--- config.mk ---
export PLATFORM = asap7
export DESIGN_NAME = pc_sequencer
export DESIGN_NICKNAME = d
export VERILOG_FILES = /design/src/rtl/pc_sequencer.sv
export SDC_FILE = /design/constraint.sdc
export NUM_CORES = 1
export LEC_CHECK = 0
export BUFFER_PORTS_ARGS = -buffer_cell BUFx2_ASAP7_75t_R
export CAP_MARGIN = 20
export CORE_ASPECT_RATIO = 1.1
export CORE_MARGIN = 1.5
export CORE_UTILIZATION = 57
export CORNER = WC
export DETAILED_ROUTE_END_ITERATION = 10
export GPL_ROUTABILITY_DRIVEN = 0
export PLACE_DENSITY = 0.84
export SLEW_MARGIN = 10
export SYNTH_ARGS = -nofsm -noshare
export SYNTH_HDL_FRONTEND = slang
export SYNTH_SLANG_ARGS = --single-unit
--- constraint.sdc ---
# times in ps, capacitances in fF
create_clock -name clk -period 845 [get_ports clk]
set_input_delay 126.75 -clock clk [delete_from_list [all_inputs] [get_ports clk]]
set_output_delay 126.75 -clock clk [all_outputs]
set_load 3 [all_outputs]
--- src/rtl/pc_sequencer.sv ---
// pc_sequencer: program-flow controller for the 5-bit PC / 6-bit program
// memory / instruction-decoder core. Owns the PC, executes control opcodes
// (JMP, JZ, CALL, RET, HALT) itself and hands ordinary instructions to the
// decoder through IR.
//
// Build option: define CALL_STACK_EN to enable CALL/RET and the return
// stack. Without it, CALL/RET codes are ordinary instructions and StackErr
// is tied low.
//
// Ports:
//   clk       rising-edge clock
//   Reset     synchronous, active-high reset
//   Ins       instruction word at Addr (combinational program memory)
//   Flag_Z    ALU zero flag, used only by JZ in the operand cycle
//   Stall     freeze all state for one cycle
//   Addr      program counter / program memory address
//   IR        last ordinary instruction for the decoder
//   IR_Valid  one-cycle pulse when IR was loaded
//   Halted    sequencer is in HALT
//   StackErr  sticky return-stack overflow/underflow flag
module pc_sequencer #(
  parameter int unsigned ADDR_W      = 5,
  parameter int unsigned INS_W       = 6,
  parameter int unsigned STACK_DEPTH = 4
) (
  input  logic              clk,
  input  logic              Reset,
  input  logic [INS_W-1:0]  Ins,
  input  logic              Flag_Z,
  input  logic              Stall,
  output logic [ADDR_W-1:0] Addr,
  output logic [INS_W-1:0]  IR,
  output logic              IR_Valid,
  output logic              Halted,
  output logic              StackErr
);

  // Elaboration-time guard on the stack depth range.
  if (STACK_DEPTH < 1 || STACK_DEPTH > 8) begin : g_depth_check
    $error("pc_sequencer: STACK_DEPTH must be 1..8");
  end

  localparam logic [INS_W-1:0] OPC_JMP  = INS_W'(6'b111000);
  localparam logic [INS_W-1:0] OPC_JZ   = INS_W'(6'b111001);
  localparam logic [INS_W-1:0] OPC_HALT = INS_W'(6'b111111);

  typedef enum logic [1:0] {ST_RUN, ST_OPER, ST_HALT} state_t;
  typedef enum logic [1:0] {OP_JMP, OP_JZ, OP_CALL} op_t;

  state_t            state_q, state_d;
  op_t               op_q, op_d;
  logic [ADDR_W-1:0] pc_q, pc_d;
  logic [INS_W-1:0]  ir_q, ir_d;
  logic              ir_valid_q, ir_valid_d;
  logic              halted_q;

  logic [ADDR_W-1:0] pc_inc;
  logic [ADDR_W-1:0] target;
  logic              is_jmp, is_jz, is_halt, is_two_word;

  // Target word of a two-word instruction: low ADDR_W bits, upper bits ignored.
  assign pc_inc  = pc_q + ADDR_W'(1);
  assign target  = Ins[ADDR_W-1:0];
  assign is_jmp  = (Ins == OPC_JMP);
  assign is_jz   = (Ins == OPC_JZ);
  assign is_halt = (Ins == OPC_HALT);

`ifdef CALL_STACK_EN
  localparam logic [INS_W-1:0] OPC_CALL = INS_W'(6'b111010);
  localparam logic [INS_W-1:0] OPC_RET  = INS_W'(6'b111011);
  localparam int unsigned SP_W  = $clog2(STACK_DEPTH + 1);
  localparam int unsigned IDX_W = (STACK_DEPTH > 1) ? $clog2(STACK_DEPTH) : 1;

  logic [ADDR_W-1:0] stack_q [STACK_DEPTH];
  logic [SP_W-1:0]   sp_q, sp_d;
  logic              err_q, err_d;
  logic              push_c;
  logic              is_call, is_ret;
  logic [ADDR_W-1:0] top_c;

  assign is_call     = (Ins == OPC_CALL);
  assign is_ret      = (Ins == OPC_RET);
  assign is_two_word = is_jmp | is_jz | is_call;
  // Top-of-stack entry; only consumed when the stack is non-empty.
  assign top_c       = stack_q[IDX_W'(sp_q - SP_W'(1))];
`else
  assign is_two_word = is_jmp | is_jz;
`endif

  // Next-state, PC, IR and stack control.
  always_comb begin
    state_d    = state_q;
    op_d       = op_q;
    pc_d       = pc_q;
    ir_d       = ir_q;
    ir_valid_d = 1'b0;
`ifdef CALL_STACK_EN
    sp_d       = sp_q;
    err_d      = err_q;
    push_c     = 1'b0;
`endif
    if (!Stall) begin
      case (state_q)
        ST_RUN: begin
          if (is_halt) begin
            state_d = ST_HALT;
          end else if (is_two_word) begin
            if (is_jmp)     op_d = OP_JMP;
            else if (is_jz) op_d = OP_JZ;
            else            op_d = OP_CALL;
            pc_d    = pc_inc;
            state_d = ST_OPER;
          end
`ifdef CALL_STACK_EN
          else if (is_ret) begin
            if (sp_q != SP_W'(0)) begin
              pc_d = top_c;
              sp_d = sp_q - SP_W'(1);
            end else begin
              err_d = 1'b1;
              pc_d  = pc_inc;
            end
          end
`endif
          else begin
            ir_d       = Ins;
            ir_valid_d = 1'b1;
            pc_d       = pc_inc;
          end
        end
        ST_OPER: begin
          state_d = ST_RUN;
          case (op_q)
            OP_JMP:  pc_d = target;
            OP_JZ:   pc_d = Flag_Z ? target : pc_inc;
            OP_CALL: begin
`ifdef CALL_STACK_EN
              // A full stack drops the return address but still jumps.
              if (sp_q == SP_W'(STACK_DEPTH)) begin
                err_d = 1'b1;
              end else begin
                push_c = 1'b1;
                sp_d   = sp_q + SP_W'(1);
              end
`endif
              pc_d = target;
            end
            default: pc_d = target;
          endcase
        end
        ST_HALT: ;
        default: state_d = ST_RUN;
      endcase
    end
  end

  // State and output registers.
  always_ff @(posedge clk) begin
    if (Reset) begin
      state_q    <= ST_RUN;
      op_q       <= OP_JMP;
      pc_q       <= '0;
      ir_q       <= '0;
      ir_valid_q <= 1'b0;
      halted_q   <= 1'b0;
`ifdef CALL_STACK_EN
      sp_q       <= '0;
      err_q      <= 1'b0;
`endif
    end else begin
      state_q    <= state_d;
      op_q       <= op_d;
      pc_q       <= pc_d;
      ir_q       <= ir_d;
      ir_valid_q <= ir_valid_d;
      halted_q   <= (state_d == ST_HALT);
`ifdef CALL_STACK_EN
      sp_q       <= sp_d;
      err_q      <= err_d;
`endif
    end
  end

`ifdef CALL_STACK_EN
  // Return-stack storage; pushes the address after the CALL operand.
  always_ff @(posedge clk) begin
    if (!Reset && push_c) begin
      stack_q[IDX_W'(sp_q)] <= pc_inc;
    end
  end

  assign StackErr = err_q;
`else
  assign StackErr = 1'b0;
`endif

  assign Addr     = pc_q;
  assign IR       = ir_q;
  assign IR_Valid = ir_valid_q;
  assign Halted   = halted_q;

endmodule

==> results of run 1 <==
==> flip-flops by register name (all words and copies together), names as in the netlist <==
register / flops
IR_Valid: 1
Addr: 5
state_q: 2
IR: 6
Halted: 1
op_q: 2
==> worst reg2reg max path, stage by stage, from the launching register on <==
cell	delay (ps)
DFFHQNx1	103
INVx1	25
OR3x1	54
OR3x2	83
AO221x2	64
INVx1	15
==> power breakdown <==
group,internal [uW],total [uW],switching [uW]
clock network,3.75,9.50,5.75
registers,19.6,20.2,0.578
logic,2.92,6.61,3.57
total,26.3,36.3,9.90
==> path summary, 6_finish.rpt <==
kind	end	slack, ps	cells past startpoint
worst min register to register	op_q[1]	89	2
worst min-delay path	Addr[0]	89	2
worst max-delay path	Addr[0]	466	2
worst max register to register	IR[1]	482	5
==> metrics by stage <==
stage	cell area [um^2]	utilization	setup WS (ps)	power (uW)	hold WS (ps)
global placement	14.73	0.6601	445.7	27.49	88.05
CTS	15.02	0.6732	464.5	36.35	86.76
finish	15.02	0.6732	466.5	36.33	88.73
global route	15.02	0.6732	453.6	37.27	87.00
floorplan	13.40	-	461.6	26.67	85.52
detailed placement	14.73	0.6601	439.8	27.61	89.70
==> metal layers <==
layer | up-vias | track usage
M1 | 396 | -
M2 | 502 | 0.1005
M3 | 65 | 0.1037
M4 | 17 | 0.02554
M5 | 0 | 0.02386
M6 | 0 | 0
M7 | - | 0
==> kinds of logic after synthesis <==
group                  share of synthesized area
other                                   0.003264
and+or+nand+nor                           0.2350
buffers and inverters                     0.1741
DFF                                       0.3700
AOI/OAI and AO/OA                         0.2176
==> placed cells by master (no fill, tap or decap) <==
master	synthesis	layout
OR3x1	4	4
AOI21x1	1	1
AND4x1	2	2
AND2x2	3	3
AO211x2	1	1
BUFx2	9	26
AO32x1	4	4
AO21x1	10	10
AND5x1	1	1
OA211x2	6	6
OR2x2	2	2
INVx1	23	23
AND3x2	1	1
NOR2x1	7	7
OA21x2	2	2
OR3x2	1	1
AO221x2	2	2
DFFHQNx1	17	17
TIELOx1	1	1
NAND2x1	8	8
AND3x1	6	6
==> area by class of cell <==
class,instances,area (um^2),area share
clock buffers,4,0.2916,0.01942
repair buffers,22,1.604,0.1068
inverters,23,1.006,0.06699
flip-flops and latches,17,4.957,0.3301
multi-input cells,61,6.065,0.4039
well taps,36,1.050,0.06990
tie cells,1,0.04374,0.002913
==> metrics.txt, run 1 <==
Crit path max-delay family=flip-flops; Worst EP arrival=252 ps; placed cell count=160; Clock Path Buffers=2; crit-path max cell delay=100 ps; vias per cell=around 6.0; core area=22.31 um^2; ranking of synthesized cells by area=DFFHQNx1, INVx1, AO21x1; post-synthesis sequential area ratio=0.3700; DR WL M4=28 um; relative slew slack=0.6737; detailed placer's ending HPWL=200.7 um; syn avg cell area=approximately 0.12 um^2; area grow syn2layout=12.08%; status=completed; crit path buf inv count=2; Layout fillers=146; mapped cell area=13.40 um^2; die area=61.62 um^2; pin count of the biggest net entering global routing=12; clk root buf=BUFx2; hold_buf cts=0; Num CTS Buffers=3; top cells by count, synth=INVx1, DFFHQNx1, AO21x1, BUFx2, NAND2x1; count of different cell masters after synthesis=23; IO Pins=24; Synth async-reset ratio=0; RR Startpoint=state_q[0]; max-cap viol count=0; fin nets=139; clock-pin slew on the worst setup and hold paths=44 ps; htree depth=1; CTS tree=done; TNS Setup=0 ps; Hold Fails Final Rpt=0; highest routed metal layer=M5; Chip Width=7.622 um; Main synth FF type=DFFHQNx1; Crit-path slowest cell=DFFHQNx1; final antenna diode count=0; Peak Freq=2.642 GHz; DR iter-0 viols=32; global-route usage over all layers=0.05190; Setup Buffers After CTS=0; Hold/Removal Path Class=in -> reg; setup repair after global routing missed its margin=no; cells after synthesis=116; # rows=18; Non-Filler Instances=~160; final setup vio count=0; initial core utilization=0.6007; Mapped Nets=126; top-count cell post-synth=INVx1; number of synthesized register bits=17; post-cts repair resize count=0; Final Skew=about 5.3 ps; die height=8.084 um; drt first pass iters=3; vias in the first global route=960; Crit Path Category=reg -> out; Pwr per Cell Area=approximately 2400 mW/mm^2; top cell type by total area after synthesis=DFFHQNx1; vias=between 900 and 1000; leak pwr=0.1777 uW; max-slew violations=0; layout cell share with drive strength beyond 1=0.3438; gr ovfl total=0; critical-path cell list=INVx1 -> BUFx2; M3 wire length=124 um; Detailed Route WL=249 um; share of the synthesized area in the top cell type=0.3700; Yosys Warn Count=1; Tightest Pin Transition=~100 ps; post-route ant nets=0; Final min period=378.5 ps; CP Launch Type=flip-flop; hold path startpoint=Reset; Max FO, Critical Path=4; DRC Markers=0; CP required=718 ps; wl on M2=85 um; Clk Latency, worst-skew pair=66 ps; crit path launch=Addr[0]; CTS Sinks=17; Tcrit/Tclk final=0.4480; PortBufs=22; Worst Setup End Kind=output pin; wire per inst=1.518 um; Worst VDD drop=968.2 uV; first-pass GRT wire length=418 um
(Power assumes the default switching activity.)
==> inputs of run 2 (changes only) <==
CORE_UTILIZATION = 53   (was 57)
PLACE_DENSITY = 0.79   (was 0.84)
clock period = 350 ps   (was 845 ps; I/O delays follow)
==> run 2 against run 1 <==
Hold slack worse by 76 ps; critical path depth increased by 3; via count is 0.82% higher; clock skew grew 0.32 ps; final area up 3.4%; sequential power up 140%.
==> metrics.txt, run 2 (synthesis results as in run 1) <==
wire per inst=1.419 um; layout cell share with drive strength beyond 1=0.3657; most common cell after layout, fill and taps aside=BUFx2; PortBufs=22; final antenna diode count=0; first-pass GRT wire length=371 um; CTS Sinks=17; area grow syn2layout=15.89%; leak pwr=0.1857 uW; Final min period=between 300 and 400 ps; final setup vio count=0; drt first pass iters=4; CTS tree=done; die area=64.48 um^2; CP required=between 300 and 400 ps; vias in the first global route=958; gr ovfl total=0; Chip Width=slightly below 8 um; Pwr per Cell Area=5645 mW/mm^2; status=completed; clk root buf=BUFx2; global-route usage over all layers=0.04528; max-slew violations=0; pin count of the biggest net entering global routing=12; DR iter-0 viols=19; max-cap viol count=0; relative slew slack=0.6823; placed cell count=approximately 170; Placed Instance Area=15.00 um^2; clock-pin slew on the worst setup and hold paths=45 ps; CP Launch Type=flip-flop; Clock Path Buffers=2; Final Skew=5.647 ps; Total Power=a little under 90 uW; post-cts repair resize count=0; core area=24.38 um^2; setup repair after global routing missed its margin=no; register area=4.957 um^2; htree depth=1; Worst EP arrival=~380 ps; multi-input logic area=6.153 um^2; most frequent cells in the layout=BUFx2, INVx1, DFFHQNx1; Hold Fails Final Rpt=0; Max FO, Critical Path=5; DRC Markers=0; detailed placer's ending HPWL=194 um; Detailed Route WL=244 um; Clk Latency, worst-skew pair=approximately 66 ps; # rows=19; Worst VDD drop=about 2400 uV; vias per cell=5.744; Worst Setup End Kind=flip-flop; die height=8.273 um; fin nets=145; Hold/Removal Path Class=in -> reg; Tightest Pin Transition=around 100 ps; vias=988; Tcrit/Tclk final=0.9488; Crit Path Category=reg -> reg; Fin Hold WS=12.97 ps; Peak Freq=3.011 GHz; Non-Filler Instances=roughly 170; Layout fillers=147; Design Area, Final=15.53 um^2; IO Pins=24; initial core utilization=0.5496; post-route ant nets=0; max FFs per register=6; Num CTS Buffers=3
run 2: repair_timing:
item / in CTS / in global routing
setup buffers: 0 / 2
hold endpoints to repair: 0 / 0
endpoints found under the setup margin: 0 / 2
hold buffers: 0 / 0
run 2: layout make-up:
class,instances,share of cell area
clock buffer,4,0.01878
inverter,23,0.06479
multi-input combinational,62,0.3962
sequential,17,0.3192
tap,38,0.07136
tie,1,0.002817
timing repair buffer,27,0.1268
run 2: metrics by stage:
stage / TNS (ps) / setup WS (ps) / util
after floorplan: -32.69 / -10.90 / -
after global placement: 0 / 19.12 / 0.6154
after detailed placement: 0 / 11.80 / 0.6154
after CTS: 0 / 4.133 / 0.6274
after global routing: 0 / 4.844 / 0.6370
final: 0 / 17.93 / 0.6370
run 2: worst paths after layout:
check                   from      end  slack (ps)  depth (start not counted)
hold reg to reg      op_q[1]  op_q[1]          88                          2
setup reg to reg  state_q[1]    IR[1]          18                          5
setup / recovery  state_q[1]    IR[1]          18                          5
hold / removal         Reset  Addr[0]          13                          2
run 2: power by group:
| group | switching (uW) | internal (uW) |
|---|---|---|
| Clock | 13.5 | 9.04 |
| Sequential | 1.32 | 47.3 |
| Combinational | 8.75 | 7.50 |
| Total | 23.6 | 63.9 |
run 2: routing by layer:
metal | GRT usage | vias to the layer above | part of all wire | wire length (um)
M1 | - | 410 | - | -
M2 | 0.07956 | 485 | 0.35 | 85
M3 | 0.09095 | 72 | 0.47 | 114
M4 | 0.02362 | 21 | 0.11 | 27
M5 | 0.02803 | 0 | 0.070 | 17
M6 | 0 | 0 | 0 | 0
M7 | 0 | - | 0 | 0
run 2: critical path, cell delays in order, from the launching register on:
cell	delay, ps
DFFHQNx1	93
INVx1	22
OR3x1	56
OR3x2	71
AO221x2	56
INVx1	14
==> inputs of run 3 (changes only) <==
GPL_TIMING_DRIVEN = 0   (was not set)
==> run 3 against run 2 <==
Via count grew 6.4%; routed wire length rose by 5.3%; combinational power grew 12%; critical path depth grew 1; worst setup slack lost 14 ps; clock power increased by 2%; non-clock buffer count up 13; flip-flop and latch count did not move; final cell count up 7.0%; die area did not move.
==> metrics.txt, run 3 (synthesis results as in run 1) <==
status=completed; leak pwr=0.2120 uW; most frequent cells in the layout=BUFx2, INVx1, DFFHQNx1; vias per cell=5.712; relative slew slack=0.7517; gr ovfl total=0; vias=1051; Num CTS Buffers=3; detailed placer's ending HPWL=between 150 and 200 um; worst setup margin=4.384 ps; DR iter-0 viols=23; Worst Setup End Kind=flip-flop; area grow syn2layout=24.05%; Non-Filler Instances=184; Clock Path Buffers=2; Place WS=-23.99 ps; most common cell after layout, fill and taps aside=BUFx2; Fin Hold WS=14.96 ps; Layout fillers=149; pin count of the biggest net entering global routing=11; Clk Latency, worst-skew pair=65 ps; RR Startpoint=state_q[0]; Tightest Pin Transition=79.46 ps; CP required=416 ps; PortBufs=21; Pwr per Cell Area=5419 mW/mm^2; global-route usage over all layers=0.05012; Max FO, Critical Path=5; placed cell count=175; final setup vio count=0; core area=24.38 um^2; crit path buf inv count=3; hold path startpoint=Reset; post-route ant nets=0; final antenna diode count=0; Crit Path Category=reg -> reg; max FFs per register=6; wl on M2=96 um; initial core utilization=0.5496; Hold Fails Final Rpt=0; Design Area, Final=16.62 um^2; IO Pins=24; DRC Markers=0; fin nets=between 150 and 200; clk root buf=BUFx2; crit-path max cell delay=89 ps; CTS tree=done; vias in the first global route=1097; Hold/Removal Path Class=in -> reg; Total Power=90.07 uW; critical-path cell list=INVx1 -> OR3x1 -> OR3x2 -> BUFx2 -> OA211x2 -> BUFx3; die height=8.273 um; M3 wire length=127 um; Peak Freq=2.893 GHz; Crit path max-delay family=simple AND/OR/NAND/NOR gates; Tcrit/Tclk final=0.9875; htree depth=1; Crit-path slowest cell=DFFHQNx1; Placed Instance Area=16.04 um^2; Chip Width=7.794 um; max-cap viol count=0; CP Launch Type=flip-flop; # rows=19; CTS Sinks=17; crit path launch=state_q[0]; Final min period=approximately 350 ps; Worst EP arrival=412 ps; Worst VDD drop=2081 uV; wire per inst=around 1.4 um; Final Skew=5.602 ps; Detailed Route WL=about 260 um; max-slew violations=0; clock-pin slew on the worst setup and hold paths=roughly 47 ps; DR WL M4=around 18 um; die area=64.48 um^2; drt first pass iters=2; hold_buf cts=0; layout cell share with drive strength beyond 1=0.4452; first-pass GRT wire length=roughly 420 um
[run 3: stage by stage]
stage	setup TNS, ps	utilization
after global routing	-0.7371	0.6818
after CTS	0	0.6764
after floorplan	-32.69	-
after detailed placement	-90.59	0.6579
final	0	0.6818
after global placement	-81.49	0.6579
[run 3: power breakdown]
group	internal [uW]	switching, uW
clock	9.06	14.0
sequential	47.3	1.34
combinational	8.88	9.24
total	65.2	24.6
[run 3: path summary, 6_finish.rpt]
check             cells past startpoint  endpoint  slack [ps]
setup / recovery                      6     IR[2]           4
hold / removal                        2   Addr[0]          15
setup reg to reg                      6     IR[2]           4
hold reg to reg                       2   op_q[1]          87
[run 3: final cells by class]
class	count	area, um^2	share of cell area
Timing Repair Buffer	29	2.129	0.1281
Buffer	11	0.8894	0.05351
Sequential cell	17	4.957	0.2982
Tap cell	38	1.108	0.06667
Inverter	23	1.021	0.06140
Clock buffer	4	0.2916	0.01754
Multi-Input combinational cell	61	6.182	0.3719
Tie cell	1	0.04374	0.002632
[run 3: timing repair]
action,CTS,global route
gates resized for setup,2,2
cloned,1,0
setup buffers,6,2
endpoints found under the setup margin,6,5
pin swaps,5,3
[run 3: layer usage]
metal / GRT usage / part of all wire / vias to the layer above
M5: 0.02347 / 0.058 / 0
M4: 0.02165 / 0.070 / 17
M7: 0 / 0 / -
M1: - / - / 432
M3: 0.1079 / 0.49 / 57
M2: 0.09017 / 0.37 / 545
M6: 0 / 0 / 0
